==> config.mk <==
export PLATFORM = asap7
export DESIGN_NAME = voice_allocator
export DESIGN_NICKNAME = d
export VERILOG_FILES = /design/src/rtl/mupiano_pkg.sv /design/src/rtl/scan2note.sv /design/src/rtl/voice_allocator.sv
export SDC_FILE = /design/constraint.sdc
export NUM_CORES = 1
export LEC_CHECK = 0
export ABC_AREA = 1
export BUFFER_PORTS_ARGS = -buffer_cell BUFx4_ASAP7_75t_R
export CORE_AREA = 1.5 1.5 14.8 15
export CORNER = TC
export CTS_BUF_LIST = BUFx8_ASAP7_75t_R
export CTS_CLUSTER_SIZE = 30
export DETAILED_ROUTE_END_ITERATION = 10
export DIE_AREA = 0 0 16.3 16.5
export PLACE_DENSITY = 0.69
export SYNTH_ARGS = -nofsm -noshare
export SYNTH_HDL_FRONTEND = slang
export SYNTH_HIERARCHICAL = 1
export SYNTH_MINIMUM_KEEP_SIZE = 0
export SYNTH_SLANG_ARGS = --single-unit
==> constraint.sdc <==
# times in ps, capacitances in fF
create_clock -name clk -period 570 [get_ports clk]
set_input_delay 114 -clock clk [delete_from_list [all_inputs] [get_ports clk]]
set_output_delay 114 -clock clk [all_outputs]
set_load 0.5 [all_outputs]
==> src/rtl/mupiano_pkg.sv <==
// Shared types and tables for the MuPiano voice allocator.
// Holds the note type, event decode helper, scancode->note table and FSM states.
package mupiano_pkg;

    typedef logic [5:0] note_t;

    localparam logic [7:0] SC_BREAK  = 8'hF0;
    localparam note_t      NOTE_NONE = 6'd0;

    typedef enum logic [1:0] {
        IDLE,
        LOOK,
        MATCH,
        COMMIT
    } state_t;

    typedef struct packed {
        logic       is_break;
        logic [7:0] code;
    } event_t;

    // Split a 16-bit key event into break flag and scancode.
    function automatic event_t decode_event(input logic [15:0] kv);
        event_t ev;
        ev.is_break = (kv[15:8] == SC_BREAK);
        ev.code     = kv[7:0];
        return ev;
    endfunction

    // Home row carries the white keys (A S D F G H J K L ; '),
    // the row above carries the black keys (W E T Y U O P).
    // Returns {valid, note}; note 0 is reserved for "no note".
    function automatic logic [6:0] scan_to_note(input logic [7:0] code);
        logic [6:0] r;
        case (code)
            8'h1C:   r = {1'b1, 6'd1};
            8'h1B:   r = {1'b1, 6'd2};
            8'h23:   r = {1'b1, 6'd3};
            8'h2B:   r = {1'b1, 6'd4};
            8'h34:   r = {1'b1, 6'd5};
            8'h33:   r = {1'b1, 6'd6};
            8'h3B:   r = {1'b1, 6'd7};
            8'h42:   r = {1'b1, 6'd8};
            8'h4B:   r = {1'b1, 6'd9};
            8'h4C:   r = {1'b1, 6'd10};
            8'h52:   r = {1'b1, 6'd11};
            8'h1D:   r = {1'b1, 6'd12};
            8'h24:   r = {1'b1, 6'd13};
            8'h2C:   r = {1'b1, 6'd14};
            8'h35:   r = {1'b1, 6'd15};
            8'h3C:   r = {1'b1, 6'd16};
            8'h44:   r = {1'b1, 6'd17};
            8'h4D:   r = {1'b1, 6'd18};
            default: r = {1'b0, NOTE_NONE};
        endcase
        return r;
    endfunction

endpackage

==> src/rtl/scan2note.sv <==
// Combinational scancode to note lookup.
module scan2note
    import mupiano_pkg::*;
(
    input  logic [7:0] code,
    output logic       valid,
    output note_t      note
);

    // Table lookup, no state.
    always_comb begin
        {valid, note} = scan_to_note(code);
    end

endmodule

==> src/rtl/voice_allocator.sv <==
// Polyphonic voice scheduler: maps key make/break events onto NVOICES voices.
// Build option VOICE_STEAL_EN: when defined, a make with every voice busy steals
// the oldest voice; when undefined, that make is discarded and `dropped` pulses.
module voice_allocator
    import mupiano_pkg::*;
#(
    parameter int NVOICES = 4,
    parameter int AGEW    = 8
) (
    input  logic                   clk,
    input  logic                   rst,
    input  logic [15:0]            keycodev,
    input  logic                   start,
    output logic [NVOICES-1:0]     voice_gate,
    output logic [6*NVOICES-1:0]   voice_note,
    output logic [NVOICES-1:0]     voice_trig,
    output logic                   busy,
    output logic                   overrun,
    output logic                   dropped
);

    state_t              state;
    event_t              evt;
    event_t              pend;
    logic                pend_valid;
    note_t               ev_note;
    note_t               notes [NVOICES];
    logic [NVOICES-1:0]  hit;
    logic [NVOICES-1:0]  free;
    logic [NVOICES-1:0]  oldest;
    logic [NVOICES-1:0]  hit_c;
    logic [NVOICES-1:0]  free_c;
    logic [NVOICES-1:0]  oldest_c;
    logic [NVOICES-1:0]  choose;
    logic                lk_valid;
    note_t               lk_note;
    logic                fin;

    scan2note u_scan2note (
        .code  (evt.code),
        .valid (lk_valid),
        .note  (lk_note)
    );

    // The current event finishes in COMMIT, or early in LOOK when unmapped.
    assign fin = (state == COMMIT) || ((state == LOOK) && !lk_valid);

    // Lowest free voice wins; otherwise fall back to the oldest (zero when stealing is off).
    assign choose = (|free) ? (free & (~free + NVOICES'(1))) : oldest;

    // Per-voice hit and free vectors against the registered event note.
    always_comb begin
        hit_c  = '0;
        free_c = '0;
        for (int i = 0; i < NVOICES; i++) begin
            hit_c[i]  = voice_gate[i] && (notes[i] == ev_note);
            free_c[i] = !voice_gate[i];
        end
    end

`ifdef VOICE_STEAL_EN
    logic [AGEW-1:0] age [NVOICES];

    // One-hot of the oldest gated voice; strict compare keeps the lowest index on ties.
    always_comb begin
        logic [AGEW-1:0] best;
        logic            found;
        oldest_c = '0;
        best     = '0;
        found    = 1'b0;
        for (int i = 0; i < NVOICES; i++) begin
            if (voice_gate[i] && (!found || age[i] > best)) begin
                oldest_c    = '0;
                oldest_c[i] = 1'b1;
                best        = age[i];
                found       = 1'b1;
            end
        end
    end

    // Age bookkeeping: reset on assign/release, saturating increment for the others.
    always_ff @(posedge clk or posedge rst) begin
        if (rst) begin
            oldest <= '0;
            for (int i = 0; i < NVOICES; i++) age[i] <= '0;
        end else begin
            if (state == MATCH) oldest <= oldest_c;
            if (state == COMMIT) begin
                for (int i = 0; i < NVOICES; i++) begin
                    if (evt.is_break) begin
                        if (hit[i]) age[i] <= '0;
                    end else if ((hit == '0) && (choose != '0)) begin
                        if (choose[i])
                            age[i] <= '0;
                        else if (voice_gate[i] && (age[i] != '1))
                            age[i] <= age[i] + AGEW'(1);
                    end
                end
            end
        end
    end
`else
    // No ages are kept in this build, so there is never an oldest voice to steal.
    assign oldest_c = '0;
    assign oldest   = {NVOICES{AGEW < 1}};
`endif

    // Sequencer FSM, event/pending registers and voice state.
    always_ff @(posedge clk or posedge rst) begin
        if (rst) begin
            state      <= IDLE;
            evt        <= '0;
            pend       <= '0;
            pend_valid <= 1'b0;
            ev_note    <= NOTE_NONE;
            hit        <= '0;
            free       <= '0;
            voice_gate <= '0;
            voice_trig <= '0;
            busy       <= 1'b0;
            overrun    <= 1'b0;
            dropped    <= 1'b0;
            for (int i = 0; i < NVOICES; i++) notes[i] <= NOTE_NONE;
        end else begin
            voice_trig <= '0;
            overrun    <= 1'b0;
            dropped    <= 1'b0;

            if (start && (state != IDLE)) begin
                if (pend_valid) begin
                    overrun <= 1'b1;
                end else if (!fin) begin
                    pend       <= decode_event(keycodev);
                    pend_valid <= 1'b1;
                end
            end

            case (state)
                IDLE: begin
                    if (start) begin
                        evt   <= decode_event(keycodev);
                        state <= LOOK;
                        busy  <= 1'b1;
                    end
                end
                LOOK: begin
                    ev_note <= lk_note;
                    if (lk_valid) state <= MATCH;
                end
                MATCH: begin
                    hit   <= hit_c;
                    free  <= free_c;
                    state <= COMMIT;
                end
                COMMIT: begin
                    if (evt.is_break) begin
                        for (int i = 0; i < NVOICES; i++) begin
                            if (hit[i]) begin
                                voice_gate[i] <= 1'b0;
                                notes[i]      <= NOTE_NONE;
                            end
                        end
                    end else if (hit == '0) begin
                        if (choose == '0) dropped <= 1'b1;
                        for (int i = 0; i < NVOICES; i++) begin
                            if (choose[i]) begin
                                voice_gate[i] <= 1'b1;
                                notes[i]      <= ev_note;
                                voice_trig[i] <= 1'b1;
                            end
                        end
                    end
                end
                default: state <= IDLE;
            endcase

            // Chain straight into the next event when one is waiting.
            if (fin) begin
                if (pend_valid) begin
                    evt        <= pend;
                    pend_valid <= 1'b0;
                    state      <= LOOK;
                end else if (start) begin
                    evt   <= decode_event(keycodev);
                    state <= LOOK;
                end else begin
                    state <= IDLE;
                    busy  <= 1'b0;
                end
            end
        end
    end

    // Flatten the note registers onto the output bus.
    always_comb begin
        voice_note = '0;
        for (int i = 0; i < NVOICES; i++) voice_note[6*i +: 6] = notes[i];
    end

endmodule

==> results.txt, run 1 <==
----------------------------------------------------
[Outcome]
  Result of the run ... finished, final reports clean

[Worst setup path]
  Critical path class ... flop to flop
  Critical Path End Type ... flop
  Highest net fanout along the worst path ... 22
  Critical-path cell with the highest stage delay ... DFFASRHQNx1_ASAP7_75t_R
  Kind of launch point of the worst setup path ... flop
  Maximum single-stage delay on the critical path ... 61 ps
  Most common cell on crit path ... NAND2x1_ASAP7_75t_R
  RR Startpoint ... evt[1]$_DFF_PP0_
  First element of the critical path ... evt[1]$_DFF_PP0_
  Crit Reg-Reg Endpoint ... pend[4]$_DFFE_PP0P_
  R2R Setup Slk ... 142 ps
  Cell depth of the worst flop-to-flop path ... 13
  Data arrival time of the worst path ... 465 ps
  Series of cell instances along the critical path ... INVx1, NAND2x1, NOR2x2, NAND2x1, NAND2x1, NOR3x1, NAND3x1, INVx1, OA21x2, NOR2x2, AND2x4, NAND2x1, NAND2x1
  Data required time of the worst path ... 606 ps
  CP endpoint ... pend[4]$_DFFE_PP0P_

[Clock network]
  Clock Latency Late Sink ... 55 ps
  Max H-tree Level ... 3
  Cell at the root of the clock tree ... BUFx8_ASAP7_75t_R
  Clk sinks ... 70
  Clock-pin slew reported for the worst setup and hold paths after clock tree synthesis ... 15 ps
  Total of hold buffers inserted after clock tree synthesis ... 0
  Clock buffer depth ... 2
  Resize count post-CTS ... 0
  Number of CTS-inserted buffers ... 9
  Number of buffers added for setup after CTS ... 0
  CTS tree ... built

[Die]
  Total core area ... 175.7 sq um
  Number of ports placed on the die boundary ... 54
  Number of rows created at floorplan ... 49
  Total die area ... 269.0 sq um
  Die outline width ... 16.30 um
  Initial core utilization ... 39.50%
  Y dimension of the die ... 16.50 um

[Power and ir drop]
  Switching Fraction ... 45.83%
  Leakage power total ... 56.20 nW
  Proportion of power drawn by the clock network ... 13.4%
  Power density cells ... 11,300 nW/um^2
  Fraction of power consumed by sequential logic ... 30.3%
  Peak supply drop ... 2.667 mV
  Internal power ... 0.4925 mW
  Combinational power share ... 56.3%
  Net switching power figure ... 0.4166 mW

[Synthesis]
  Most area-consuming cells after synthesis ... DFFASRHQNx1_ASAP7_75t_R (38%), NAND2x1_ASAP7_75t_R (13%), OAI21x1_ASAP7_75t_R (7.2%)
  Prevailing post-synth register cell ... DFFASRHQNx1_ASAP7_75t_R
  Post-synth ARST share ... 100.0%
  Distinct cell type count of the synthesized netlist ... 31
  Mean cell area of the mapped netlist ... 0.1305 sq um
  Count of mapped cells out of synthesis ... 532
  Largest area contributor in the synthesized netlist ... DFFASRHQNx1_ASAP7_75t_R
  Mapped cell area ... 69.42 sq um
  Sequential area share after synthesis ... 38.23%
  Count of state elements after synthesis ... 70
  Total of warnings raised by yosys ... 33
  Most frequently used cell type in the post-synthesis netlist ... NAND2x1_ASAP7_75t_R
  Most frequent cells after synthesis ... NAND2x1_ASAP7_75t_R (101), INVx1_ASAP7_75t_R (77), DFFASRHQNx1_ASAP7_75t_R (70), NOR2x1_ASAP7_75t_R (50), OAI21x1_ASAP7_75t_R (43)
  Area share of the largest cell type after synthesis ... 38.23%

[Placement]
  HPWL after DPL ... 1047 um
  Instance count after placement with tap cells included ... 731
  Weighted congestion reported at the end of routability-driven placement ... 0.5661
  Total placed instance area ... 78.24 sq um
  Count of port buffers added during placement ... 53

[Route]
  Routed via count ... 4,552
  Detail Route Antenna Nets ... 0
  Drt first pass iters ... 2
  Total DRC errors in the routed layout ... 0
  Total detailed-routing wirelength ... 1319 um
  Routed length per instance ... 1.766 um
  Number of violations reported at the end of detailed-routing iteration 0 ... 125
  Detail-routed via count per cell ... 6.094

[Timing]
  Share of the cycle needed by the critical path after routing ... 75.13%
  Setup_tns ... 0 ps
  Unrepaired setup endpoints after global routing ... false
  Fin crit period ... 428.2 ps
  Timing-limited maximum frequency ... 2335 MHz
  Relative slew margins ... 48.15%
  Max-slew violation count ... 0
  Final hold slack ... 58.72 ps
  Clk_skew ... 4.404 ps
  Final number of setup-violating endpoints ... 0
  Final number of hold-violating endpoints ... 0
  Worst Max-Slew Pin Slew ... 165.9 ps

[Finish]
  Net count reported at finish ... 663
  Post-route cell area ... 80.47 sq um
  Fill count ... 887
  Final non-filler cell total ... 747
  Synthesis-to-finish area growth ... 15.92%
  Number of inserted diodes ... 0
  Share of layout cells above drive strength 1 ... 20.80%
  Layout Utilization ... 45.79%

[Global routing]
  Total track usage ... 6.227%
  Largest net degree at the start of global routing ... 37
  Total grt overflow ... 0
  Via count of the first global-routing pass ... 4,438
  First-pass GRT wire length ... 2159 um

[Run]
  Max-cap check violation count ... 0

[Min path]
  Worst hold-check path type ... flop to flop

----------------------------------------------------
## layout make-up
class,count,area [sq um],area share [%]
clock buffer,11,1.925,2.392
clock inverter,5,0.3062,0.3805
inverter,90,4.243,5.273
multi-input combinational,348,36.00,44.74
sequential,70,26.54,32.98
tap,98,2.858,3.551
tie,71,3.106,3.859
timing repair buffer,54,5.497,6.831
## sequential cells by signal, indices dropped and copies added (netlist names)
register    cells
voice_trig      4
state           2
pend            9
voice_note     24
pend_valid      1
evt             9
dropped         1
free            4
hit             4
ev_note         6
overrun         1
busy            1
voice_gate      4
## logic make-up after synthesis
family | Yosys count | synth area share [%]
buffers and inverters | 112 | 9.788
and+or+nand+nor | 216 | 29.99
AOI/OAI and AO/OA | 111 | 17.01
other | 2 | 0.1260
xor gates and xnor gates | 21 | 4.852
DFF | 70 | 38.23
## how the worst min path moves through the flow
stage,start,endpoint,cells after the start,slack (ps)
2_1_floorplan,voice_gate[3]$_DFFE_PP0P_,voice_gate[3]$_DFFE_PP0P_,1,56
3_3_place_gp,voice_gate[3]$_DFFE_PP0P_,voice_gate[3]$_DFFE_PP0P_,1,58
3_5_place_dp,voice_gate[3]$_DFFE_PP0P_,voice_gate[3]$_DFFE_PP0P_,1,59
4_1_cts,voice_gate[3]$_DFFE_PP0P_,voice_gate[3]$_DFFE_PP0P_,1,59
5_1_grt,voice_gate[3]$_DFFE_PP0P_,voice_gate[3]$_DFFE_PP0P_,1,61
6_report,voice_gate[3]$_DFFE_PP0P_,voice_gate[3]$_DFFE_PP0P_,1,59
## per-layer routing
layer	vias to the layer above	track usage, %	wire length, um
M1	1804	-	-
M2	2536	13.63	512
M3	174	13.17	684
M4	38	1.678	80
M5	0	1.697	41
M6	0	0	0
M7	-	0	0
## critical path: cells and delay by family (launching register included)
family	cells	cell delay, ps
buffers and inverters	2	50
AOI/OAI and AO/OA	1	40
DFF	1	61
and+or+nand+nor	10	251
## power by group through the flow
stage                     Clock, mW  Sequential (mW)  Combinational (mW)
after CTS                     0.124            0.276               0.515
after global placement            0            0.278               0.507
after global routing          0.129            0.280               0.540
after detailed placement          0            0.279               0.514
final                         0.122            0.275               0.512
after floorplan                   0            0.247               0.485
## layout by cell type (no fill, tap or decap), types with 6 or more instances in the layout
cell type / n
INVx1_ASAP7_75t_R: 78
OAI21x1_ASAP7_75t_R: 43
NAND3x1_ASAP7_75t_R: 7
XOR2x2_ASAP7_75t_R: 21
OR3x1_ASAP7_75t_R: 12
AND2x2_ASAP7_75t_R: 6
DFFASRHQNx1_ASAP7_75t_R: 70
BUFx8_ASAP7_75t_R: 11
NOR2x2_ASAP7_75t_R: 7
TIEHIx1_ASAP7_75t_R: 70
AND3x1_ASAP7_75t_R: 10
NOR2x1_ASAP7_75t_R: 50
BUFx4_ASAP7_75t_R: 53
NOR3x1_ASAP7_75t_R: 9
OA21x2_ASAP7_75t_R: 13
AO21x1_ASAP7_75t_R: 33
AOI21x1_ASAP7_75t_R: 21
NAND2x1_ASAP7_75t_R: 101
INVx2_ASAP7_75t_R: 11
## per-stage QoR
step,setup WS [ps],power (mW)
global placement,154.3,0.7852
floorplan,205.3,0.7329
finish,141.8,0.9092
CTS,143.3,0.9155
global route,125.0,0.9486
detailed placement,141.4,0.7928
(Power assumes the default switching activity.)
==> inputs of run 2 (changes only) <==
Settings changed: ABC_AREA 1 to 0, CORE_AREA 1.5 1.5 14.8 15 to 1.5 1.5 13.9 14.1, DIE_AREA 0 0 16.3 16.5 to 0 0 15.4 15.6, PLACE_DENSITY 0.69 to 0.7.
Clock period 570 ps to 432 ps, I/O delays scaled along.
==> run 2 against run 1 <==
Net effect: clock-buffer cell count decreased by 1; synthesized cell count decreased by 18%; via count decreased by 5.6%; utilization increased by 1.5 points; global-route usage about the same; sequential share of layout area increased by 3.5 points; non-clock buffer count increased by 10; routed wire length decreased by 8.9%; design area decreased by 9.7%; flip-flop and latch count unchanged; sequential power increased by 21%; combinational power decreased by 17%; largest cell class unchanged.
==> results.txt, run 2 <==
----------------------------------------------------
[Route]
  Drt first pass iters ... 4
  Routed length per instance ... 1.849 um
  Total DRC errors in the routed layout ... 0
  Routed via count ... 4,295
  Number of violations reported at the end of detailed-routing iteration 0 ... 99
  Detail Route Antenna Nets ... 0
  Total detailed-routing wirelength ... 1202 um
  Detail-routed via count per cell ... 6.608

[Synthesis]
  Total of warnings raised by yosys ... 33
  Most area-consuming cells after synthesis ... DFFASRHQNx1_ASAP7_75t_R (44%), XOR2x2_ASAP7_75t_R (6.4%), INVx1_ASAP7_75t_R (6.1%)
  Mean cell area of the mapped netlist ... 0.1390 sq um
  Mapped cell area ... 60.35 sq um
  Largest area contributor in the synthesized netlist ... DFFASRHQNx1_ASAP7_75t_R
  Most frequently used cell type in the post-synthesis netlist ... INVx1_ASAP7_75t_R
  Area share of the largest cell type after synthesis ... 43.97%
  Most frequent cells after synthesis ... INVx1_ASAP7_75t_R (84), DFFASRHQNx1_ASAP7_75t_R (70), AO21x1_ASAP7_75t_R (29), AND3x1_ASAP7_75t_R (27), XOR2x2_ASAP7_75t_R (24)
  Count of state elements after synthesis ... 70
  Post-synth ARST share ... 100.0%
  Prevailing post-synth register cell ... DFFASRHQNx1_ASAP7_75t_R
  Count of mapped cells out of synthesis ... 434
  Sequential area share after synthesis ... 43.97%
  Distinct cell type count of the synthesized netlist ... 34

[Clock network]
  Cell at the root of the clock tree ... BUFx8_ASAP7_75t_R
  Clock Latency Late Sink ... 54 ps
  Clock-pin slew reported for the worst setup and hold paths after clock tree synthesis ... 16 ps
  Number of CTS-inserted buffers ... 9
  Clk sinks ... 70
  Clock buffer depth ... 2
  Total of hold buffers inserted after clock tree synthesis ... 0
  Max H-tree Level ... 3
  CTS tree ... built

[Finish]
  Number of flip-flops in the largest register ... 24
  Layout Utilization ... 47.30%
  Share of layout cells above drive strength 1 ... 29.03%
  Synthesis-to-finish area growth ... 20.39%
  Highest-count cells in the layout ignoring fill and taps ... INVx1_ASAP7_75t_R (83), DFFASRHQNx1_ASAP7_75t_R (70), TIEHIx1_ASAP7_75t_R (70)
  Fill count ... 788
  Most frequent standard cell in the layout excluding fill and tap cells ... INVx1_ASAP7_75t_R
  Number of inserted diodes ... 0
  Net count reported at finish ... 572

[Worst setup path]
  Critical path class ... flop to flop
  Critical-path cell with the highest stage delay ... OR5x1_ASAP7_75t_R
  RR Startpoint ... evt[3]$_DFF_PP0_
  Highest net fanout along the worst path ... 9
  Series of cell instances along the critical path ... INVx1, NOR2x1, AND3x1, OR3x1, AO221x1, OR5x1, AO211x2, AND2x2, OR3x2, AO222x2
  First element of the critical path ... evt[3]$_DFF_PP0_
  Data arrival time of the worst path ... 467 ps
  Data required time of the worst path ... 479 ps
  Maximum single-stage delay on the critical path ... 66 ps
  Critical Path End Type ... flop
  Kind of launch point of the worst setup path ... flop

[Die]
  Total die area ... 240.2 sq um
  Number of ports placed on the die boundary ... 54
  Initial core utilization ... 39.29%
  Y dimension of the die ... 15.60 um
  Total core area ... 153.6 sq um
  Die outline width ... 15.40 um
  Number of rows created at floorplan ... 46

[Timing]
  Worst Max-Slew Pin Slew ... 281.0 ps
  Fin crit period ... 420.2 ps
  Final number of hold-violating endpoints ... 0
  Max-slew violation count ... 0
  Share of the cycle needed by the critical path after routing ... 97.27%
  Relative slew margins ... 12.19%
  Final number of setup-violating endpoints ... 0
  Unrepaired setup endpoints after global routing ... false
  Setup_tns ... 0 ps
  Clk_skew ... 3.285 ps
  Timing-limited maximum frequency ... 2380 MHz

[Placement]
  Count of port buffers added during placement ... 53
  Weighted congestion reported at the end of routability-driven placement ... 0.5169
  HPWL after DPL ... 925.3 um

[Power and ir drop]
  Final Power ... 0.9160 mW
  Peak supply drop ... 2.647 mV
  Leakage power total ... 54.57 nW
  Power density cells ... 12,610 nW/um^2

[Global routing]
  First-pass GRT wire length ... 1972 um
  Total track usage ... 6.263%
  Via count of the first global-routing pass ... 3,946
  Largest net degree at the start of global routing ... 71
  Total grt overflow ... 0

[Outcome]
  Result of the run ... finished, final reports clean

[Run]
  Max-cap check violation count ... 0

[Min path]
  Worst hold-check path type ... flop to flop
  Hold Startpoint ... pend[8]$_DFFE_PP0P_

----------------------------------------------------
==> run 2: power breakdown <==
part	internal, mW	switching (mW)
logic	0.227	0.197
clock network	0.0838	0.0738
registers	0.255	0.0799
total	0.565	0.350
==> run 2: critical path: cells and delay by family (launching register included) <==
kind | cells | cell delay, ps
compound gates | 3 | 114
buf+inv | 1 | 30
flops | 1 | 55
simple gates | 6 | 211
==> run 2: per-stage QoR <==
step           cell area [sq um]  worst slack [ps]  hold slack, ps  instances
2_1_floorplan              63.36             33.20           55.70        503
6_report                   72.65             11.79           57.07        650
3_3_place_gp               70.19             13.06           57.84        632
3_5_place_dp               70.19             8.811           58.21        632
5_1_grt                    72.65            0.8526           58.48        650
4_1_cts                    72.39             5.336           57.86        648
==> run 2: layer usage <==
| layer | up-vias | routed length (um) | share of wire, % | GRT usage (%) |
|---|---|---|---|---|
| M2 | 2387 | 471 | 39 | 14.32 |
| M1 | 1639 | - | - | - |
| M6 | 0 | 0 | 0 | 0 |
| M7 | - | 0 | 0 | 0 |
| M4 | 30 | 106 | 8.8 | 1.988 |
| M5 | 0 | 20 | 1.7 | 1.699 |
| M3 | 239 | 603 | 50 | 12.48 |
==> run 2: final timing paths <==
check / end / slack (ps) / cells past startpoint
worst max-delay path: evt[0]$_DFF_PP0_ / 12 / 10
worst min-delay path: pend[8]$_DFFE_PP0P_ / 57 / 1
worst max register to register: evt[0]$_DFF_PP0_ / 12 / 10
worst min register to register: pend[8]$_DFFE_PP0P_ / 57 / 1
max in group asynchronous: hit[3]$_DFFE_PP0P_ / 264 / 3
min in group asynchronous: pend[8]$_DFFE_PP0P_ / 80 / 3
==> run 2: cell type report <==
cell class	instances	area, sq um	share of cell area [%]
tie	71	3.106	4.275
inverter	85	3.762	5.178
multi-input combinational	252	27.94	38.45
clock inverter	6	0.4520	0.6221
timing repair buffer	64	6.430	8.850
sequential	70	26.54	36.52
clock buffer	10	1.750	2.408
tap	92	2.683	3.693
==> run 2: timing repair <==
item                       4_1_cts  5_1_grt
resized for setup                0        2
setup buffers                    0        2
setup endpoints to repair        0       16
==> run 2: cells by family after synthesis <==
logic type / count (synthesis) / synth area share [%]
buf+inv: 110 / 9.616
other cells: 2 / 0.1450
flops: 70 / 43.97
simple gates: 109 / 16.65
compound gates: 119 / 23.24
xor+xnor: 24 / 6.378
